===== src/rtl/shot_sequencer.sv =====
// Game-flow controller for one shot: aim, launch, flight and result.
// Also runs the shot clock and keeps the made and attempt counters for display.
module shot_sequencer #(
    parameter int unsigned CLK_HZ            = 100_000_000,
    parameter int unsigned SHOT_SECS         = 24,
    parameter int unsigned DEBOUNCE_CYC      = 1_000_000,
    parameter int unsigned HOOP_X_MIN        = 560,
    parameter int unsigned HOOP_X_MAX        = 600,
    parameter int unsigned HOOP_Y_MIN        = 140,
    parameter int unsigned HOOP_Y_MAX        = 160,
    parameter int unsigned FLOOR_Y           = 470,
    parameter int unsigned SCREEN_W          = 640,
    parameter int unsigned MAX_FLIGHT_FRAMES = 300,
    parameter int unsigned HOLD_FRAMES       = 60
) (
    input  logic        CLK100MHZ,
    input  logic        rst_n,
    input  logic        btn_shoot,
    input  logic        frame_tick,
    input  logic [15:0] ax_in,
    input  logic [15:0] ay_in,
    input  logic [9:0]  ball_x,
    input  logic [9:0]  ball_y,
    output logic        kin_rst,
    output logic        kin_launch,
    output logic [15:0] ax_lat,
    output logic [15:0] ay_lat,
    output logic [2:0]  state,
    output logic [1:0]  result,
    output logic [4:0]  shot_clk,
    output logic [6:0]  score,
    output logic [6:0]  shots
);

    localparam int unsigned PRESC_W = (CLK_HZ > 1) ? $clog2(CLK_HZ) : 1;
    localparam int unsigned DB_W    = (DEBOUNCE_CYC > 1) ? $clog2(DEBOUNCE_CYC) : 1;
    localparam int unsigned FRM_MAX = (MAX_FLIGHT_FRAMES > HOLD_FRAMES) ? MAX_FLIGHT_FRAMES : HOLD_FRAMES;
    localparam int unsigned FRM_W   = $clog2(FRM_MAX + 1);
    localparam logic [6:0]  CNT_SAT = 7'd99;

    typedef enum logic [2:0] {
        ST_IDLE   = 3'd0,
        ST_AIM    = 3'd1,
        ST_FLIGHT = 3'd2,
        ST_RESULT = 3'd3,
        ST_VIOL   = 3'd4
    } state_t;

    localparam logic [1:0] RES_NONE = 2'd0;
    localparam logic [1:0] RES_MADE = 2'd1;
    localparam logic [1:0] RES_MISS = 2'd2;
    localparam logic [1:0] RES_VIOL = 2'd3;

    logic               r_btn_meta;
    logic               r_btn_sync;
    logic               r_db_level;
    logic               r_db_level_d;
    logic [DB_W-1:0]    r_db_cnt;
    logic               w_shoot_evt;

    state_t             r_state;
    state_t             w_state_nxt;
    logic               r_kin_rst;
    logic               w_kin_rst_nxt;
    logic               r_kin_launch;
    logic               w_kin_launch_nxt;
    logic [15:0]        r_ax_lat;
    logic [15:0]        w_ax_lat_nxt;
    logic [15:0]        r_ay_lat;
    logic [15:0]        w_ay_lat_nxt;
    logic [1:0]         r_result;
    logic [1:0]         w_result_nxt;
    logic [4:0]         r_shot_clk;
    logic [4:0]         w_shot_clk_nxt;
    logic [6:0]         r_score;
    logic [6:0]         w_score_nxt;
    logic [6:0]         r_shots;
    logic [6:0]         w_shots_nxt;
    logic [PRESC_W-1:0] r_presc;
    logic [PRESC_W-1:0] w_presc_nxt;
    logic [FRM_W-1:0]   r_frame_cnt;
    logic [FRM_W-1:0]   w_frame_nxt;
    logic [FRM_W-1:0]   w_frame_inc;

    logic               w_in_hoop;
    logic               w_on_floor;
    logic               w_out_bounds;

    // Button synchronizer and level debouncer; the counter tracks consecutive disagreeing samples.
    always_ff @(posedge CLK100MHZ or negedge rst_n) begin
        if (!rst_n) begin
            r_btn_meta   <= 1'b0;
            r_btn_sync   <= 1'b0;
            r_db_level   <= 1'b0;
            r_db_level_d <= 1'b0;
            r_db_cnt     <= '0;
        end else begin
            r_btn_meta   <= btn_shoot;
            r_btn_sync   <= r_btn_meta;
            r_db_level_d <= r_db_level;
            if (r_btn_sync == r_db_level) begin
                r_db_cnt <= '0;
            end else if (r_db_cnt == DB_W'(DEBOUNCE_CYC - 1)) begin
                r_db_level <= r_btn_sync;
                r_db_cnt   <= '0;
            end else begin
                r_db_cnt <= r_db_cnt + DB_W'(1);
            end
        end
    end

    assign w_shoot_evt = r_db_level & ~r_db_level_d;

    assign w_in_hoop    = (ball_x >= 10'(HOOP_X_MIN)) && (ball_x <= 10'(HOOP_X_MAX)) &&
                          (ball_y >= 10'(HOOP_Y_MIN)) && (ball_y <= 10'(HOOP_Y_MAX));
    assign w_on_floor   = (ball_y >= 10'(FLOOR_Y));
    assign w_out_bounds = (ball_x >= 10'(SCREEN_W - 1)) || (ball_x == 10'd0);
    assign w_frame_inc  = r_frame_cnt + FRM_W'(1);

    // Next-state and next-output logic; every register below is loaded from here.
    always_comb begin
        w_state_nxt      = r_state;
        w_kin_launch_nxt = 1'b0;
        w_ax_lat_nxt     = r_ax_lat;
        w_ay_lat_nxt     = r_ay_lat;
        w_result_nxt     = r_result;
        w_shot_clk_nxt   = r_shot_clk;
        w_score_nxt      = r_score;
        w_shots_nxt      = r_shots;
        w_presc_nxt      = r_presc;
        w_frame_nxt      = r_frame_cnt;

        case (r_state)
            ST_IDLE: begin
                w_state_nxt = ST_AIM;
            end
            ST_AIM: begin
                w_ax_lat_nxt = ax_in;
                w_ay_lat_nxt = ay_in;
                // A shot on the same edge as the final shot-clock tick takes precedence.
                if (w_shoot_evt) begin
                    w_state_nxt      = ST_FLIGHT;
                    w_kin_launch_nxt = 1'b1;
                    w_shots_nxt      = (r_shots < CNT_SAT) ? r_shots + 7'd1 : r_shots;
                end else if (r_shot_clk == 5'd0) begin
                    w_state_nxt  = ST_VIOL;
                    w_result_nxt = RES_VIOL;
                end else if (r_presc == PRESC_W'(CLK_HZ - 1)) begin
                    w_presc_nxt    = '0;
                    w_shot_clk_nxt = r_shot_clk - 5'd1;
                    if (r_shot_clk == 5'd1) begin
                        w_state_nxt  = ST_VIOL;
                        w_result_nxt = RES_VIOL;
                    end
                end else begin
                    w_presc_nxt = r_presc + PRESC_W'(1);
                end
            end
            ST_FLIGHT: begin
                if (frame_tick) begin
                    w_frame_nxt = w_frame_inc;
                    if (w_in_hoop) begin
                        w_state_nxt  = ST_RESULT;
                        w_result_nxt = RES_MADE;
                        w_score_nxt  = (r_score < CNT_SAT) ? r_score + 7'd1 : r_score;
                    end else if (w_on_floor || w_out_bounds ||
                                 (w_frame_inc >= FRM_W'(MAX_FLIGHT_FRAMES))) begin
                        w_state_nxt  = ST_RESULT;
                        w_result_nxt = RES_MISS;
                    end
                end
            end
            ST_RESULT, ST_VIOL: begin
                if (frame_tick) begin
                    w_frame_nxt = w_frame_inc;
                    if (w_frame_inc >= FRM_W'(HOLD_FRAMES)) begin
                        w_state_nxt    = ST_AIM;
                        w_result_nxt   = RES_NONE;
                        w_shot_clk_nxt = 5'(SHOT_SECS);
                        w_presc_nxt    = '0;
                    end
                end
            end
            default: begin
                w_state_nxt = ST_IDLE;
            end
        endcase

        if (w_state_nxt != r_state) begin
            w_frame_nxt = '0;
        end
        w_kin_rst_nxt = (w_state_nxt != ST_FLIGHT);
    end

    always_ff @(posedge CLK100MHZ or negedge rst_n) begin
        if (!rst_n) begin
            r_state      <= ST_IDLE;
            r_kin_rst    <= 1'b1;
            r_kin_launch <= 1'b0;
            r_ax_lat     <= '0;
            r_ay_lat     <= '0;
            r_result     <= RES_NONE;
            r_shot_clk   <= 5'(SHOT_SECS);
            r_score      <= '0;
            r_shots      <= '0;
            r_presc      <= '0;
            r_frame_cnt  <= '0;
        end else begin
            r_state      <= w_state_nxt;
            r_kin_rst    <= w_kin_rst_nxt;
            r_kin_launch <= w_kin_launch_nxt;
            r_ax_lat     <= w_ax_lat_nxt;
            r_ay_lat     <= w_ay_lat_nxt;
            r_result     <= w_result_nxt;
            r_shot_clk   <= w_shot_clk_nxt;
            r_score      <= w_score_nxt;
            r_shots      <= w_shots_nxt;
            r_presc      <= w_presc_nxt;
            r_frame_cnt  <= w_frame_nxt;
        end
    end

    assign state      = r_state;
    assign kin_rst    = r_kin_rst;
    assign kin_launch = r_kin_launch;
    assign ax_lat     = r_ax_lat;
    assign ay_lat     = r_ay_lat;
    assign result     = r_result;
    assign shot_clk   = r_shot_clk;
    assign score      = r_score;
    assign shots      = r_shots;

endmodule

===== config.mk =====
export PLATFORM = asap7
export DESIGN_NAME = shot_sequencer
export DESIGN_NICKNAME = d
export VERILOG_FILES = /design/src/rtl/shot_sequencer.sv
export SDC_FILE = /design/constraint.sdc
export NUM_CORES = 1
export LEC_CHECK = 0
export BUFFER_PORTS_ARGS = -buffer_cell BUFx2_ASAP7_75t_R
export CORE_AREA = 0.5 0.5 13.2 13.4
export CORNER = TC
export CTS_CLUSTER_SIZE = 28
export DETAILED_ROUTE_END_ITERATION = 8
export DIE_AREA = 0 0 13.7 13.9
export GPL_ROUTABILITY_DRIVEN = 0
export PLACE_DENSITY = 0.88
export SYNTH_ARGS = -nofsm -noshare
export SYNTH_HDL_FRONTEND = slang
export SYNTH_SLANG_ARGS = --single-unit
export TNS_END_PERCENT = 100

===== constraint.sdc =====
# times in ps, capacitances in fF
create_clock -name CLK100MHZ -period 464 [get_ports CLK100MHZ]
set_clock_uncertainty 15 [all_clocks]
set_input_delay 92.8 -clock CLK100MHZ [delete_from_list [all_inputs] [get_ports CLK100MHZ]]
set_output_delay 92.8 -clock CLK100MHZ [all_outputs]
set_load 0.5 [all_outputs]

===== asap7_excerpts/config.mk =====
# Some lines of asap7/config.mk
# The design's config.mk overrides what is set with ?=.
export DONT_USE_CELLS          = *x1p*_ASAP7* *xp*_ASAP7*
export DONT_USE_CELLS          += SDF* ICG*
export IO_PLACER_H             ?= M4
export IO_PLACER_V             ?= M5
export PLACE_DENSITY ?= 0.60
export MIN_ROUTING_LAYER       ?= M2
export MIN_CLK_ROUTING_LAYER   ?= M4
export MAX_ROUTING_LAYER       ?= M7

===== asap7_excerpts/tech.lef =====
# Some lines of asap7/lef/asap7_tech_1x_201209.lef
LAYER M2
  TYPE ROUTING ;
  DIRECTION HORIZONTAL ;
  WIDTH 0.018 ;
  PITCH 0.045 0.036 ;
END M2
LAYER M3
  TYPE ROUTING ;
  DIRECTION VERTICAL ;
  PITCH 0.036 ;
  WIDTH 0.018 ;
END M3
LAYER M4
  TYPE ROUTING ;
  DIRECTION HORIZONTAL ;
  PITCH 0.048 ;
  WIDTH 0.024 ;
END M4
LAYER M5
  TYPE ROUTING ;
  DIRECTION VERTICAL ;
  PITCH 0.048 ;
  WIDTH 0.024 ;
END M5
LAYER M6
  TYPE ROUTING ;
  DIRECTION HORIZONTAL ;
  PITCH 0.064 ;
  WIDTH 0.032 ;
END M6
LAYER M7
  TYPE ROUTING ;
  DIRECTION VERTICAL ;
  PITCH 0.064 ;
  WIDTH 0.032 ;
  TYPE ROUTING ;
  DIRECTION VERTICAL ;
END M7
# Some lines of asap7/lef/asap7sc7p5t_28_R_1x_220121a.lef
SITE asap7sc7p5t
  CLASS CORE ;
  SIZE 0.054 BY 0.270 ;
END asap7sc7p5t

===== asap7_excerpts/setRC.tcl =====
# Some lines of asap7/setRC.tcl
# kohm/um and fF/um, for estimates until the routed wires are extracted.
set_layer_rc -layer M2 -resistance 4.62311E-02 -capacitance 1.84542E-01
set_layer_rc -layer M3 -resistance 3.63251E-02 -capacitance 1.53955E-01
set_layer_rc -layer M4 -resistance 2.03083E-02 -capacitance 1.89434E-01
set_layer_rc -layer M5 -resistance 1.93005E-02 -capacitance 1.71593E-01
set_layer_rc -layer M6 -resistance 1.18619E-02 -capacitance 1.76146E-01
set_layer_rc -layer M7 -resistance 1.25311E-02 -capacitance 1.47030E-01
set_wire_rc -signal -resistance 3.23151E-02 -capacitance 1.73323E-01
set_wire_rc -clock -resistance 5.13971E-02 -capacitance 1.44549E-01

===== asap7_excerpts/cells.lib =====
/* Excerpt of the cell library that the flow read, with its values unchanged. It holds, for a
   selection of cell families, the type with the most instances after synthesis (run 1). Some cells
   of the worst setup path after synthesis (run 1) are included. Delay tables are given for some
   arcs of that path. Of an arc's conditions, only those that set its delay on the path are kept.
   Further tables are examples, with their first few index points only. Units and nominal
   conditions, the same in each file, are given once. Other cells, attributes and tables are
   omitted. */
/* asap7/lib/NLDM/asap7sc7p5t_AO_RVT_TT_nldm_211120.lib.gz */
library (asap7sc7p5t_AO_RVT_TT_nldm_211120) {
  delay_model : table_lookup;
  capacitive_load_unit (1,ff);
  leakage_power_unit : "1pW";
  time_unit : "1ps";
  voltage_unit : "1V";
  nom_temperature : 25;
  nom_voltage : 0.7;
  operating_conditions (PVT_0P7V_25C) {
    process : 1;
    temperature : 25;
    voltage : 0.7;
  }
  cell (AO21x1_ASAP7_75t_R) {
    area : 0.08748;
    leakage_power () {
      value : 121.333;
    }
    pin (Y) {
      direction : output;
      function : "(A1 * A2) + (B)";
      max_capacitance : 46.08;
    }
    pin (A1) {
      direction : input;
      capacitance : 0.556025;
    }
    pin (A2) {
      direction : input;
      capacitance : 0.57002;
    }
    pin (B) {
      direction : input;
      capacitance : 0.570737;
    }
  }
}
/* asap7/lib/NLDM/asap7sc7p5t_INVBUF_RVT_TT_nldm_220122.lib.gz */
library (asap7sc7p5t_INVBUF_RVT_TT_nldm_211120) {
  cell (INVx1_ASAP7_75t_R) {
    area : 0.04374;
    leakage_power () {
      value : 51.1588;
    }
    pin (Y) {
      direction : output;
      function : "!A";
      max_capacitance : 46.08;
    }
    pin (A) {
      direction : input;
      capacitance : 0.619928;
    }
  }
}
/* asap7/lib/NLDM/asap7sc7p5t_SEQ_RVT_TT_nldm_220123.lib */
library (asap7sc7p5t_SEQ_RVT_TT_nldm_220123) {
  power_lut_template (passive_power_template_7x1) {
    variable_1 : input_transition_time;
  }
  cell (DFFASRHQNx1_ASAP7_75t_R) {
    area : 0.37908;
    leakage_power () {
      value : 288.555;
    }
    pin (QN) {
      direction : output;
      function : "IQN";
      max_capacitance : 46.08;
    }
    pin (CLK) {
      direction : input;
      capacitance : 0.462899;
      internal_power () {
        when : "(!D * !RESETN * !SETN * !QN)";
        rise_power (passive_power_template_7x1) {
          index_1 ("5, 10, 20");
          values ( \
            "0.267014, 0.264108, 0.259228" \
          );
        }
      }
    }
    pin (D) {
      direction : input;
      capacitance : 0.561679;
    }
    pin (RESETN) {
      direction : input;
      capacitance : 0.73979;
    }
    pin (SETN) {
      direction : input;
      capacitance : 1.07945;
    }
    ff (IQN,IQNN) {
      clear : "!SETN";
      clocked_on : "CLK";
      next_state : "!D";
      preset : "!RESETN";
    }
  }
}
/* asap7/lib/NLDM/asap7sc7p5t_SIMPLE_RVT_TT_nldm_211120.lib.gz */
library (asap7sc7p5t_SIMPLE_RVT_TT_nldm_211120) {
  lu_table_template (delay_template_7x7_x1) {
    variable_1 : input_net_transition;
    variable_2 : total_output_net_capacitance;
  }
  power_lut_template (power_template_7x7_x1) {
    variable_1 : input_transition_time;
    variable_2 : total_output_net_capacitance;
  }
  cell (AND2x2_ASAP7_75t_R) {
    area : 0.08748;
    leakage_power () {
      value : 149.786;
    }
    pin (Y) {
      direction : output;
      function : "(A * B)";
      max_capacitance : 92.16;
      timing () {
        related_pin : "B";
        timing_sense : positive_unate;
        timing_type : combinational;
        cell_rise (delay_template_7x7_x1) {
          index_1 ("5, 10, 20, 40, 80, 160, 320");
          index_2 ("1.44, 2.88, 5.76, 11.52, 23.04, 46.08, 92.16");
          values ( \
            "19.3874, 22.9997, 29.2926, 41.028, 63.9819, 109.645, 200.823", \
            "21.042, 24.6474, 30.9179, 42.684, 65.5665, 111.298, 202.421", \
            "24.0901, 27.6689, 33.958, 45.7099, 68.6626, 114.338, 205.529", \
            "29.1856, 32.8519, 39.2134, 50.9233, 73.883, 119.549, 210.757", \
            "35.9253, 39.6315, 46.0417, 57.8838, 80.9535, 126.654, 217.862", \
            "44.7857, 48.6958, 55.1477, 66.9493, 90.0904, 136.087, 227.247", \
            "55.5272, 59.9823, 66.7524, 78.5316, 101.355, 147.208, 238.648" \
          );
        }
      }
      internal_power () {
        related_pin : "B";
        rise_power (power_template_7x7_x1) {
          index_1 ("5, 10, 20");
          index_2 ("1.44, 2.88, 5.76");
          values ( \
            "0.175097, 0.183024, 0.191141", \
            "0.171715, 0.179555, 0.187858", \
            "0.165623, 0.170173, 0.177414" \
          );
        }
      }
    }
    pin (A) {
      direction : input;
      capacitance : 0.483326;
    }
    pin (B) {
      direction : input;
      capacitance : 0.526322;
    }
  }
  cell (OR5x1_ASAP7_75t_R) {
    area : 0.11664;
    pin (Y) {
      direction : output;
      function : "(A) + (B) + (C) + (D) + (E)";
      max_capacitance : 46.08;
      timing () {
        related_pin : "D";
        timing_sense : positive_unate;
        timing_type : combinational;
        cell_fall (delay_template_7x7_x1) {
          index_1 ("5, 10, 20, 40, 80, 160, 320");
          index_2 ("0.72, 1.44, 2.88, 5.76, 11.52, 23.04, 46.08");
          values ( \
            "44.6908, 49.2115, 56.4954, 68.3549, 88.8618, 127.063, 201.907", \
            "45.8259, 50.3696, 57.6235, 69.4994, 90.048, 128.197, 203.048", \
            "47.8468, 52.3726, 59.6515, 71.5095, 92.0576, 130.219, 205.047", \
            "51.3961, 55.9351, 63.1926, 75.0521, 95.6129, 133.757, 208.621", \
            "56.8545, 61.5112, 68.937, 80.9289, 101.544, 139.736, 214.59", \
            "64.6444, 69.4907, 77.1637, 89.4684, 110.467, 149.096, 224.027", \
            "76.0607, 81.3462, 89.5397, 102.439, 123.923, 162.694, 238.036" \
          );
        }
      }
    }
    pin (A) {
      direction : input;
      capacitance : 0.516661;
    }
    pin (B) {
      direction : input;
      capacitance : 0.469667;
    }
    pin (C) {
      direction : input;
      capacitance : 0.468006;
    }
    pin (D) {
      direction : input;
      capacitance : 0.468636;
    }
    pin (E) {
      direction : input;
      capacitance : 0.505944;
    }
  }
  cell (XOR2x2_ASAP7_75t_R) {
    area : 0.16038;
    pin (Y) {
      direction : output;
      function : "(A * !B) + (!A * B)";
      max_capacitance : 92.16;
      timing () {
        related_pin : "B";
        timing_sense : negative_unate;
        timing_type : combinational;
        when : "A";
        cell_rise (delay_template_7x7_x1) {
          index_1 ("5, 10, 20, 40, 80, 160, 320");
          index_2 ("1.44, 2.88, 5.76, 11.52, 23.04, 46.08, 92.16");
          values ( \
            "32.5345, 36.3248, 42.84, 54.7157, 77.7193, 123.356, 214.509", \
            "34.2749, 38.0655, 44.5554, 56.4433, 79.4343, 125.095, 216.234", \
            "37.7394, 41.5295, 48.0387, 59.902, 82.9035, 128.555, 219.702", \
            "43.6157, 47.4716, 53.9766, 65.8144, 88.7999, 134.452, 225.6", \
            "52.0016, 55.7896, 62.2897, 74.1808, 97.1982, 142.854, 233.986", \
            "63.9462, 67.7605, 74.2719, 86.1931, 109.219, 154.952, 246.014", \
            "81.2097, 85.0174, 91.5746, 103.507, 126.559, 172.199, 263.328" \
          );
        }
      }
    }
    pin (A) {
      direction : input;
      capacitance : 0.920837;
    }
    pin (B) {
      direction : input;
      capacitance : 0.972031;
    }
  }
}

## Word level (Yosys, flattened, before mapping)

Index checks and enable logic that the tools add are counted.

- Equality and inequality tests: 19
- $add $sub $neg: 6
- Magnitude comparators: 10
- Mux-type cells: 39
- Bitwise logic cells: 3
- Reduce and logical (&&, ||, !) cells: 22

Operator list:

| operator | number |
|---|---|
| $mux W27 | 5 |
| $pmux W27 S2 | 1 |
| $mux W20 | 2 |
| $add A27 B1 Y27 const B | 1 |
| $eq A27 B27 Y1 const B | 1 |
| $mux W3 | 9 |
| $mux W9 | 3 |
| $mux W5 | 5 |
| $add A20 B1 Y20 const B | 1 |
| $eq A20 B20 Y1 const B | 1 |
| $ge A10 B10 Y1 const B | 2 |
| $mux W2 | 9 |
| $add A7 B1 Y7 const B | 2 |
| $lt A7 B7 Y1 const B | 2 |
| $ne A2 B2 Y1 const B | 6 |
| $pmux W3 S4 | 1 |
| $ge A10 B8 Y1 const B | 1 |
| $ge A10 B9 Y1 const B | 1 |
| $le A10 B10 Y1 const B | 1 |
| $le A10 B8 Y1 const B | 1 |
| $logic_not A10 Y1 | 1 |
| $pmux W5 S2 | 1 |
| $add A9 B1 Y9 const B | 1 |
| $ge A9 B6 Y1 const B | 1 |
| 28 further kinds | 40 |

- Logic and storage cells: 115
- Bits in registers: 118
- Output and inout bits: 58

## Depth between registers and ports, before layout

Gate-level depths: netlist (run 1).

- Word-level depth: 11
- Mapped depth: 11

## Worst setup path before layout (run 1)

No wires, ideal clock.

- Path kind: register to register
- From: register r_db_cnt[0]
- To: register r_db_cnt[17]
- Period minus slack after synthesis: 402.4 ps
- Stages on the path, launching flop included: 8
- Buffers on the path: 0
- Data arrival time: 368.7 ps
- Slack: 61.6 ps
- Required time: 430.3 ps
- Setup time: 18.7 ps
- Cell sequence: DFFASRHQNx1 > OR5x1 > OR5x1 > OR3x1 > OR3x1 > OR3x1 > XOR2x2 > AND2x2

- Word-level cells in the longest chain between the ends: 3
- Elaborated cells on any way between the ends: 4

Ends and longest elaborated chain:

| element | line | RTL |
|---|---|---|
| start, declared | 58 | `logic [DB_W-1:0] r_db_cnt;` |
| start signal, assigned | 107 | `r_db_cnt <= r_db_cnt + DB_W'(1);` |
| $add A20 B1 Y20 / $eq A20 B20 Y1 (equally long branches) | 107, 103 |  |
| $mux W20 (*) | 103 | `end else if (r_db_cnt == DB_W'(DEBOUNCE_CYC - 1)) begin` |
| $mux W20 (*) | 101 | `if (r_btn_sync == r_db_level) begin` |

Mark *: on every way between the ends. The rest lies on a longest branch, timed or not.
A chain may end at the register's enable or synchronous reset.

## Final worst setup path (run 1)

- From: register r_frame_cnt[4]
- To: register r_frame_cnt[3]

- Word-level cells in the longest chain between the ends: 10
- Elaborated cells on any way between the ends: 15

Ends and longest elaborated chain:

| element | line | RTL |
|---|---|---|
| start, declared | 81 | `logic [FRM_W-1:0] r_frame_cnt;` |
| start signal, assigned | 219 | `r_frame_cnt <= w_frame_nxt;` |
| $add A9 B1 Y9 (*) | 118 | `assign w_frame_inc = r_frame_cnt + FRM_W'(1);` |
| $ge A9 B9 Y1 | 167 | `(w_frame_inc >= FRM_W'(MAX_FLIGHT_FRAMES))) begin` |
| $logic_or A1 B1 Y1 | 166 | `end else if (w_on_floor \|\| w_out_bounds \|\|` |
| $mux W3 | 166 |  |
| $mux W3 | 162 | `if (w_in_hoop) begin` |
| $mux W3 | 160 | `if (frame_tick) begin` |
| $pmux W3 S4 (*) | 133 | `case (r_state)` |
| $ne A3 B3 Y1 (*) | 189 | `if (w_state_nxt != r_state) begin` |
| $reduce_bool A2 Y1 (no source line) | n/a |  |
| $reduce_and A2 Y1 (no source line) | n/a |  |

Marks and branches as above.

## Use of the excerpt's cells after synthesis (run 1)

Instances and area:

| library cell | number | total area (um^2) |
|---|---|---|
| DFFASRHQNx1 | 118 | 44.731 |
| INVx1 | 76 | 3.324 |
| AND2x2 | 51 | 4.461 |
| AO21x1 | 45 | 3.937 |
| XOR2x2 | 18 | 2.887 |
| OR5x1 | 17 | 1.983 |
| types not in the excerpt (30) | 279 | 28.446 |
| total | 604 | 89.769 |

## Cell delays on the worst setup path before layout (run 1)

No wires, ideal clock.

- Path kind: register to register
- Launch clock arrival: 0.0 ps

Arcs:

| library cell | pins | edge in and out | input transition (ps) | fanout | load capacitance (fF) | cell delay (ps) |
|---|---|---|---|---|---|---|
| DFFASRHQNx1 | CLK to QN | rise to fall | 0.0 | 5 | 3.41 | 68.0 |
| OR5x1 | B to Y | fall to fall | 41.5 | 5 | 3.07 | 60.7 |
| OR5x1 | D to Y | fall to fall | 32.9 | 4 | 2.60 | 60.6 |
| OR3x1 | C to Y | fall to fall | 29.7 | 4 | 2.60 | 41.4 |
| OR3x1 | C to Y | fall to fall | 24.6 | 5 | 3.16 | 42.5 |
| OR3x1 | C to Y | fall to fall | 28.2 | 3 | 2.46 | 40.5 |
| XOR2x2 | B to Y | fall to rise | 24.0 | 1 | 0.53 | 36.5 |
| AND2x2 | B to Y | rise to rise | 9.2 | 1 | 0.56 | 18.6 |

- Data arrival time: 368.7 ps
- Required time: 430.3 ps
- Slack: 61.6 ps

==> results of run 1 <==
==> flip-flops by register name, indices dropped and copies added, names as in the netlist <==
| register | cells |
|---|---|
| score | 7 |
| ay_lat | 16 |
| shot_clk | 5 |
| r_db_level | 1 |
| r_db_level_d | 1 |
| result | 2 |
| kin_rst | 1 |
| ax_lat | 16 |
| r_btn_sync | 1 |
| r_btn_meta | 1 |
| state | 3 |
| shots | 7 |
| r_presc | 27 |
| r_frame_cnt | 9 |
| kin_launch | 1 |
| r_db_cnt | 20 |
==> path summary, 6_finish.rpt <==
check	from	end	slack [ps]	cells past startpoint
worst max-delay path	r_frame_cnt[4]$_DFFE_PN0P_	r_frame_cnt[3]$_DFFE_PN0P_	36	7
worst min-delay path	rst_n	score[6]$_DFFE_PN0P_	8	1
worst max register to register	r_frame_cnt[4]$_DFFE_PN0P_	r_frame_cnt[3]$_DFFE_PN0P_	36	7
worst min register to register	r_btn_meta$_DFF_PN0_	r_btn_sync$_DFF_PN0_	28	1
max in group asynchronous	rst_n	r_db_cnt[2]$_DFF_PN0_	298	2
min in group CLK100MHZ	btn_shoot	r_btn_meta$_DFF_PN0_	15	2
==> per-stage QoR <==
stage / instances / hold WS, ps
2_1_floorplan: 721 / 31.6
3_3_place_gp: 914 / 32.8
3_5_place_dp: 914 / 32.7
4_1_cts: 947 / 11.7
5_1_grt: 947 / 9.98
6_report: 947 / 7.59
==> area by class of cell <==
class	instances	area share [%]
sequential	118	40.7
timing repair buffer	124	8.42
tap	94	2.49
multi-input combinational	385	36.0
tie	118	4.69
inverter	76	3.02
clock buffer	23	3.94
clock inverter	9	0.703
==> where the power goes <==
part           leakage [uW]  internal [uW]  switching [uW]  total [uW]
Sequential           0.0197            211            2.16         213
Combinational        0.0601           20.4            24.5        44.9
Clock               0.00729            199             129         329
Total                0.0871            431             156         587
==> placed cells by master (no fill, tap or decap), types with 3 or more instances in the layout <==
| master | n |
|---|---|
| XNOR2x2 | 12 |
| BUFx2 | 115 |
| AOI211x1 | 3 |
| OR5x1 | 17 |
| OA21x2 | 18 |
| BUFx3 | 10 |
| AND2x2 | 51 |
| XOR2x2 | 18 |
| NAND2x1 | 34 |
| INVx1 | 76 |
| AND5x1 | 4 |
| AO21x1 | 45 |
| OA211x2 | 13 |
| BUFx10 | 20 |
| AND3x1 | 34 |
| AOI21x1 | 6 |
| NOR2x1 | 10 |
| AND4x1 | 13 |
| INVx3 | 5 |
| OR3x1 | 36 |
| OR4x1 | 13 |
| OR2x2 | 21 |
| OAI21x1 | 22 |
| DFFASRHQNx1 | 118 |
| TIEHIx1 | 118 |
==> worst max-delay path, cell delays in order (launching register included) <==
cell         delay (ps)
DFFASRHQNx1          87
OR3x1                53
OR5x1                50
AO32x1               51
NAND2x1              31
AOI22x1              19
AOI211x1             54
OA211x2              45
==> metal layers <==
metal	track usage [%]	up-vias	wire [um]
M7	0	-	0
M6	0	0	0
M5	3.32	0	40
M4	4.03	50	203
M3	20.8	436	788
M2	24.4	3529	557
M1	-	2411	-
==> cell families (layout without fill, tap and decap cells) <==
logic type | after synthesis | after routing
flops | 118 | 118
buf+inv | 100 | 232
other cells | 1 | 118
xor+xnor | 30 | 30
compound gates | 114 | 114
simple gates | 241 | 241
==> what timing repair did <==
action / 4_1_cts / 5_1_grt
hold endpoints to repair: 1 / 0
hold buffers: 1 / 0
resized for setup: 0 / 0
==> out/qor.csv, run 1 <==
metric;value;unit
num-fill-cells;790;
cts_max_path_buffers;2;
grt_max_degree;49;
grt_pass1_vias;5986;
synth-xor-area-share;5.36;%
fmax;2340;MHz
cp-end-kind;register;
portBuffers;113;
p_leak;0.0871;uW
relSlewSlack;56.3;%
ys_seq_area_share;49.8;%
drive_above_1_share;34.6;%
fin_crit;428;ps
netlist_top_cells_area;DFFASRHQNx1 50%, AND2x2 5.0%, AO21x1 4.4%, INVx1 3.7%, OR3x1 3.5%;
worstSkewPairLatency;83;ps
setup_viol;0;
grt_pass1_wl;2.66;mm
viasPerCell;6.79;
multi_input_area;39.6;sq um
dp_hpwl;1.16;mm
fin_nets;896;
hold_path_class;in -> async;
slew_viol_final;0;
syn_area_per_cell;0.149;sq um
fin_crit_sh;92.2;%
drtIter0Drc;193;
initial_core_util;56.0;%
die_area;190;sq um
peakVddDrop;2.21;mV
coreArea;160;sq um
numCtsBuffers;17;
synth-simple-area-share;25.3;%
synth-seq-cells;118;
wl_per_cell;1.68;um
worstPathRequired;512;ps
syn_to_final_growth;22.5;%
vias;6426;
arrival;476;ps
yosys_warnings;1;
run_status;complete, no violations;
synthCells;604;
cp-start-kind;register;
cts.clk_slew.worst_paths;14;ps
rsz0062_at_grt;false;
ff_latch_area;44.7;sq um
synth_area_leader_cell;DFFASRHQNx1;
synthAdderAreaFrac;0;%
clock-sinks;118;
async_flop_share;100;%
synth_common_cells;118 x DFFASRHQNx1, 76 x INVx1, 51 x AND2x2, 45 x AO21x1, 36 x OR3x1;
worst_slack;36.2;ps
fin_util;68.6;%
yosysUniqueCellTypes;36;
drtAntennaViolNets;0;
fp.dieH;13.9;um
num_antenna_cells;0;
synth_most_common_cell;DFFASRHQNx1;
synth_compound_area_share;13.5;%
firstDrtPassIters;4;
num_rows;47;
synth_comb_area_leader;simple AND/OR/NAND/NOR gates;
drcViolationCount;0;
wirelength;1.59;mm
cap_violations;0;
syn_area;89.8;sq um
fin_area;110;sq um
post_dp_cell_area;105;sq um
synthFlopType;DFFASRHQNx1;
power;587;uW
clock-root-buffer;BUFx4;
path_class;reg -> reg;
cts_tree;built;
path_max_fanout;9;
final_hold_viol_count;0;
worst_pin_slew;140;ps
synth_top_area_share;49.8;%
place_ws;34.7;ps
power_density;5340;nW/um^2
gr-usage-all-layers;10.6;%
fp.dieW;13.7;um
fin_tns_setup;0;ps
postCtsSetupBuffers;0;
htree_levels;4;
ios;114;
overflow;0;
(Power assumes the default switching activity.)
==> inputs of run 2 (changes only) <==
- ABC_AREA: not set -> 1
- CORE_AREA: 0.5 0.5 13.2 13.4 -> 0.5 0.5 13.8 14
- DIE_AREA: 0 0 13.7 13.9 -> 0 0 14.3 14.5
- RECOVER_POWER: not set -> 50
==> run 2 against run 1 <==
Net effect: critical path depth grew 4; non-clock buffer count shrank 2; global-route usage grew 0.22 points; worst setup slack lost 0.20 ps; total power grew 110%; cell area grew 9.6%; register-to-register slack is essentially flat; area after synthesis grew 11%; count of clock-buffer cells in the layout grew 4; via count grew 7.7%.
==> out/qor.csv, run 2 <==
metric;value;unit;change
drtAntennaViolNets;0;;unchanged
synthCells;739;;was 604
overflow;0;;unchanged
synth_compound_area_share;15.0;%;was 13.5%
netlist_top_cells_area;DFFASRHQNx1 45%, NOR2x1 7.6%, AO21x1 6.1%, INVx1 5.7%, AND2x2 5.2%;;was DFFASRHQNx1 50%, AND2x2 5.0%, AO21x1 4.4%, INVx1 3.7%, OR3x1 3.5%
post_dp_cell_area;115;sq um;was 105 sq um
reg2reg_depth;11;;was 7
num_antenna_cells;0;;unchanged
worstSkewPairLatency;82;ps;was 83 ps
hold_path_class;in -> reg;;was in -> async
path_depth;11;;was 7
critical_path.slowest_cell;DFFASRHQNx1;;unchanged
fin_crit_sh;92.2;%;about the same
vias;6920;;was 6426
grt_pass1_wl;2.96;mm;was 2.66 mm
rsz0062_at_grt;false;;unchanged
synthFlopType;DFFASRHQNx1;;unchanged
grt_pass1_vias;6533;;was 5986
yosysUniqueCellTypes;36;;unchanged
worstPathRequired;512;ps;about the same
r2r-end;r_presc[11]$_DFFE_PN0P_;;was r_frame_cnt[3]$_DFFE_PN0P_
power_density;10400;nW/um^2;was 5340 nW/um^2
synth_top_area_share;44.9;%;was 49.8%
clock-sinks;118;;unchanged
synthAdderAreaFrac;0;%;unchanged
arrival;476;ps;about the same
cts_tree;built;;unchanged
portBuffers;113;;unchanged
fin_crit;428;ps;about the same
min-delay-start;btn_shoot;;
ios;114;;unchanged
async_flop_share;100;%;unchanged
ys_seq_area_share;44.9;%;was 49.8%
wl_m4;179;um;was 203 um
postCtsSetupBuffers;0;;unchanged
synth-seq-cells;118;;unchanged
fin_area;120;sq um;was 110 sq um
firstDrtPassIters;3;;was 4
path_delay_family;simple AND/OR/NAND/NOR gates;;was compound AO/OA/AOI/OAI gates
synth-xor-area-share;4.36;%;was 5.36%
dp_hpwl;1.34;mm;was 1.16 mm
worstReg2RegStart;r_frame_cnt[0]$_DFFE_PN0P_;;was r_frame_cnt[4]$_DFFE_PN0P_
slew_viol_final;0;;unchanged
drcViolationCount;0;;unchanged
path_max_fanout;12;;was 9
p_leak;0.0886;uW;was 0.0871 uW
m2_length;647;um;was 557 um
place_ws;39.1;ps;was 34.7 ps
worst_slack;36.0;ps;was 36.2 ps
largest-register;r_presc;;unchanged
viasPerCell;6.34;;was 6.79
wl_per_cell;1.60;um;was 1.68 um
htree_levels;4;;unchanged
crit_top_cell;NAND2x2;;
syn_area_per_cell;0.135;sq um;was 0.149 sq um
num_rows;49;;was 47
peakVddDrop;4.29;mV;was 2.21 mV
fin_tns_setup;0;ps;unchanged
fp.dieH;14.5;um;was 13.9 um
final_common_cell;INVx1;;
relSlewSlack;10.7;%;was 56.3%
worst_pin_slew;286;ps;was 140 ps
synth_common_cells;130 x INVx1, 118 x DFFASRHQNx1, 87 x NOR2x1, 69 x AO21x1, 59 x AND2x2;;was 118 x DFFASRHQNx1, 76 x INVx1, 51 x AND2x2, 45 x AO21x1, 36 x OR3x1
drtIter0Drc;128;;was 193
wirelength;1.75;mm;was 1.59 mm
setup_viol;0;;unchanged
grt_max_degree;64;;was 49
cap_violations;0;;unchanged
fp.dieW;14.3;um;was 13.7 um
endpoint;r_presc[11]$_DFFE_PN0P_;;was r_frame_cnt[3]$_DFFE_PN0P_
top_regs;r_presc (27), r_db_cnt (20);;unchanged
multi_input_area;47.2;sq um;was 39.6 sq um
synth_comb_area_leader;simple AND/OR/NAND/NOR gates;;unchanged
fmax;2340;MHz;about the same
final_hold_viol_count;0;;unchanged
initial_core_util;56.9;%;was 56.0%
layout_common_cells;130 x INVx1, 119 x BUFx2, 118 x DFFASRHQNx1, 118 x TIEHIx1, 87 x NOR2x1;;was 118 x DFFASRHQNx1, 118 x TIEHIx1, 115 x BUFx2
num-fill-cells;898;;was 790
syn_to_final_growth;21.0;%;was 22.5%
clock-root-buffer;BUFx4;;unchanged
critical_path.max_stage_delay;89;ps;was 87 ps
synth_most_common_cell;INVx1;;was DFFASRHQNx1
gr-usage-all-layers;10.9;%;was 10.6%
cp-start-kind;register;;unchanged
power;1250;uW;was 587 uW
numCtsBuffers;17;;unchanged
reg2reg_slack;36;ps;about the same
coreArea;175;sq um;was 160 sq um
cp-end-kind;register;;unchanged
run_status;complete, no violations;;unchanged
syn_area;99.6;sq um;was 89.8 sq um
die_area;207;sq um;was 190 sq um
largest_reg_flops;27;;unchanged
fin_nets;1037;;was 896
route.m3.wl;873;um;was 788 um
ff_latch_area;44.7;sq um;unchanged
critPathBufInv;1;;was 0
path_class;reg -> reg;;unchanged
cts_max_path_buffers;2;;unchanged
cts.clk_slew.worst_paths;13;ps;was 14 ps
synth_area_leader_cell;DFFASRHQNx1;;unchanged
yosys_warnings;1;;unchanged
drive_above_1_share;28.3;%;was 34.6%
crit_path_start;r_frame_cnt[0]$_DFFE_PN0P_;;was r_frame_cnt[4]$_DFFE_PN0P_
synth-simple-area-share;28.0;%;was 25.3%
path_cells;NOR2x2 > NAND2x2 > NOR3x2 > XOR2x2 > NAND3x2 > NAND2x2 > AOI21x1 > BUFx3 > NAND2x2 > NOR2x1 > OA21x2;;was OR3x1 > OR5x1 > AO32x1 > NAND2x1 > AOI22x1 > AOI211x1 > OA211x2
==> run 2: changes by cell type after synthesis, sizes merged, moves of 11 or more <==
cell	change
AOI21	+19
AND3	+14
XNOR2	-11
AO21	+25
INV	+61
NAND2	+18
NOR2	+81
OR4	-12
OR2	-19
OR5	-17
OR3	-22
==> run 2: worst min path at each step <==
stage	endpoint	slack, ps	cells past startpoint
2_1_floorplan	r_btn_sync$_DFF_PN0_	32	1
3_3_place_gp	r_btn_sync$_DFF_PN0_	32	1
3_5_place_dp	r_btn_sync$_DFF_PN0_	33	1
4_1_cts	r_btn_meta$_DFF_PN0_	12	2
5_1_grt	r_btn_meta$_DFF_PN0_	9	2
6_report	r_btn_meta$_DFF_PN0_	13	2
==> run 2: kinds of logic (layout without fill, tap and decap cells) <==
kind of cell | count (synthesis) | after routing
flops | 118 | 118
simple gates | 294 | 294
compound gates | 146 | 146
buf+inv | 153 | 290
xor+xnor | 27 | 27
other cells | 1 | 118
==> run 2: area by class of cell <==
type	count	area share [%]
multi-input cells	467	39.2
flip-flops and latches	118	37.1
repair buffers	122	7.49
inverters	137	5.06
tie cells	118	4.28
clock buffers	27	4.22
well taps	98	2.37
clock inverters	4	0.266
==> run 2: per-stage QoR <==
stage / instances / hold slack (ps) / util, %
after detailed placement: 1059 / 32.9 / 65.7
after global placement: 1059 / 32.1 / 65.7
after CTS: 1091 / 12.0 / 68.9
after global routing: 1091 / 8.88 / 68.8
final: 1091 / 13.5 / 68.8
after floorplan: 856 / 31.6 / -
==> run 2: metal layers <==
| metal | vias up | GRT usage [%] | share of wire (%) |
|---|---|---|---|
| M7 | - | 0 | 0 |
| M6 | 0 | 0 | 0 |
| M5 | 0 | 2.77 | 2.9 |
| M4 | 63 | 3.10 | 10 |
| M3 | 396 | 21.9 | 50 |
| M2 | 3760 | 25.6 | 37 |
| M1 | 2701 | - | - |
==> run 2: power by group <==
part           switching [uW]  internal [uW]  leakage (uW)  total [uW]
registers                55.9            344        0.0189         400
clock network             121            226       0.00784         347
logic                     274            231        0.0618         505
==> run 2: timing repair <==
item / in CTS / in global routing
gates resized for setup: 0 / 0
hold buffers: 1 / 0
endpoints found under the hold margin: 1 / 0
setup endpoints to repair: 0 / 0
==> inputs of run 3 (changes only) <==
- clock period: 464 -> 410 ps (I/O delays scaled with it)
==> run 3 against run 2 <==
Net effect: count of clock-buffer cells in the layout down 7; critical path depth grew 1; critical endpoint is now r_presc[22]$_DFFE_PN0P_; total power up 17%; largest power group unchanged; highest routed layer unchanged; clock power up 7.5%.
==> out/qor.csv, run 3 (same netlist as run 2, synthesis figures left out) <==
metric;value;unit;change
gr-usage-all-layers;10.8;%;was 10.9%
worstPathRequired;458;ps;was 512 ps
cap_violations;0;;unchanged
fp.dieH;14.5;um;unchanged
m2_length;640;um;was 647 um
path_cells;NOR2x1 > NAND2x2 > NOR3x2 > XOR2x2 > NAND3x2 > NAND2x2 > AOI21x1 > BUFx6f > BUFx3 > NAND2x1 > XOR2x2 > NOR2x1;;was NOR2x2 > NAND2x2 > NOR3x2 > XOR2x2 > NAND3x2 > NAND2x2 > AOI21x1 > BUFx3 > NAND2x2 > NOR2x1 > OA21x2
worstSkewPairLatency;85;ps;was 82 ps
clockPowerShare;25.5;%;was 27.7%
setup_viol;0;;unchanged
fp.dieW;14.3;um;unchanged
syn_to_final_growth;23.6;%;was 21.0%
worst_slack;7.34;ps;was 36.0 ps
die_area;207;sq um;unchanged
cp-start-kind;register;;unchanged
dp_hpwl;1.35;mm;was 1.34 mm
hold_path_class;in -> reg;;unchanged
coreArea;175;sq um;unchanged
cp-end-kind;register;;unchanged
overflow;0;;unchanged
largest-register;r_presc;;unchanged
routed.top_layer;M5;;unchanged
initial_core_util;56.9;%;unchanged
hold_ws;4.84;ps;was 13.5 ps
power_density;11900;nW/um^2;was 10400 nW/um^2
num_antenna_cells;0;;unchanged
htree_levels;4;;unchanged
wirelength;1.80;mm;was 1.75 mm
fin_nets;1070;;was 1037
rsz0062_at_grt;true;;was false
power_frac_seq;30.5;%;was 31.9%
cts.clk_slew.worst_paths;15;ps;was 13 ps
cts_tree;built;;unchanged
final_common_cell;INVx1;;unchanged
route.m3.wl;899;um;was 873 um
fmax;2480;MHz;was 2340 MHz
switching_share;37.5;%;was 36.0%
final_hold_viol_count;0;;unchanged
critical_path.max_stage_delay;73;ps;was 89 ps
vias;7085;;was 6920
place_ws;4.89;ps;was 39.1 ps
path_max_fanout;7;;was 12
cts_max_path_buffers;2;;unchanged
fin_area;123;sq um;was 120 sq um
peakVddDrop;4.21;mV;was 4.29 mV
clock-root-buffer;BUFx4;;unchanged
largest_reg_flops;27;;unchanged
drive_above_1_share;30.7;%;was 28.3%
p_int;913;uW;was 801 uW
drcViolationCount;0;;unchanged
drtAntennaViolNets;0;;unchanged
critical_path.slowest_cell;DFFASRHQNx1;;unchanged
arrival;450;ps;was 476 ps
fin_crit;403;ps;was 428 ps
viasPerCell;6.30;;was 6.34
grt_pass1_vias;6523;;was 6533
wl_per_cell;1.60;um;about the same
grt_max_degree;37;;was 64
run_status;complete, no violations;;unchanged
p_sw;548;uW;was 450 uW
drtIter0Drc;143;;was 128
slew_viol_final;0;;unchanged
p_leak;0.0927;uW;was 0.0886 uW
path_class;reg -> reg;;unchanged
p_comb_share;44.0;%;was 40.4%
relSlewSlack;49.8;%;was 10.7%
layout_common_cells;131 x INVx1, 124 x BUFx2, 118 x DFFASRHQNx1, 118 x TIEHIx1, 87 x NOR2x1;;was 130 x INVx1, 119 x BUFx2, 118 x DFFASRHQNx1, 118 x TIEHIx1, 87 x NOR2x1
numCtsBuffers;17;;unchanged
ios;114;;unchanged
grt_pass1_wl;2.95;mm;was 2.96 mm
fin_crit_sh;98.2;%;was 92.2%
wl_m4;203;um;was 179 um
post_dp_cell_area;116;sq um;was 115 sq um
portBuffers;113;;unchanged
firstDrtPassIters;4;;was 3
num_rows;49;;unchanged
clock-sinks;118;;unchanged
top_regs;r_presc (27), r_db_cnt (20);;unchanged
worst_pin_slew;161;ps;was 286 ps
[run 3: metal layers]
metal	global-route usage, %	up-vias
M3	21.9	434
M6	0	0
M4	2.87	61
M1	-	2767
M7	0	-
M2	25.4	3823
M5	3.07	0
[run 3: repair_timing]
action,4_1_cts,5_1_grt
hold buffers,3,4
endpoints found under the hold margin,22,4
gates resized for setup,0,4
setup buffers,0,14
setup endpoints to repair,0,11
[run 3: through the flow]
stage	utilization (%)	std cells	power (uW)	TNS (ps)
CTS	69.4	1106	1420	0
finish	70.3	1125	1460	0
floorplan	-	856	914	0
detailed placement	66.3	1071	1050	0
global route	70.3	1125	1510	-38.4
global placement	66.3	1071	1040	0
[run 3: cell type report]
type,instances,area (sq um)
fillers,840,51.9
repair buffers,155,11.9
clock inverters,12,1.14
well taps,98,2.86
tie cells,118,5.16
inverters,137,6.09
flip-flops and latches,118,44.7
multi-input cells,467,47.2
clock buffers,20,3.95
[run 3: path summary, 6_finish.rpt]
check,startpoint,end,slack (ps),cells past startpoint
setup / recovery,r_frame_cnt[3]$_DFFE_PN0P_,r_presc[22]$_DFFE_PN0P_,7,12
hold / removal,ax_in[5],ax_lat[5]$_DFFE_PN0P_,5,2
setup reg to reg,r_frame_cnt[3]$_DFFE_PN0P_,r_presc[22]$_DFFE_PN0P_,7,12
hold reg to reg,r_btn_meta$_DFF_PN0_,r_btn_sync$_DFF_PN0_,33,1
max in group asynchronous,rst_n,score[6]$_DFFE_PN0P_,216,3
min in group asynchronous,rst_n,r_db_cnt[4]$_DFF_PN0_,23,2
[run 3: power groups by stage]
stage	Clock (uW)	Combinational [uW]	Sequential, uW
detailed placement	0	597	452
finish	373	642	445
floorplan	0	469	445
global route	388	673	451
CTS	375	599	446
global placement	0	590	449
[run 3: worst max-delay path, delay by kind of cell, from the launching register on]
family,cells,cell delay [ps]
AND/OR/NAND/NOR,7,135
XOR/XNOR,2,75
buffers and inverters,2,51
flip-flops,1,73
AO/OA/AOI/OAI,1,28
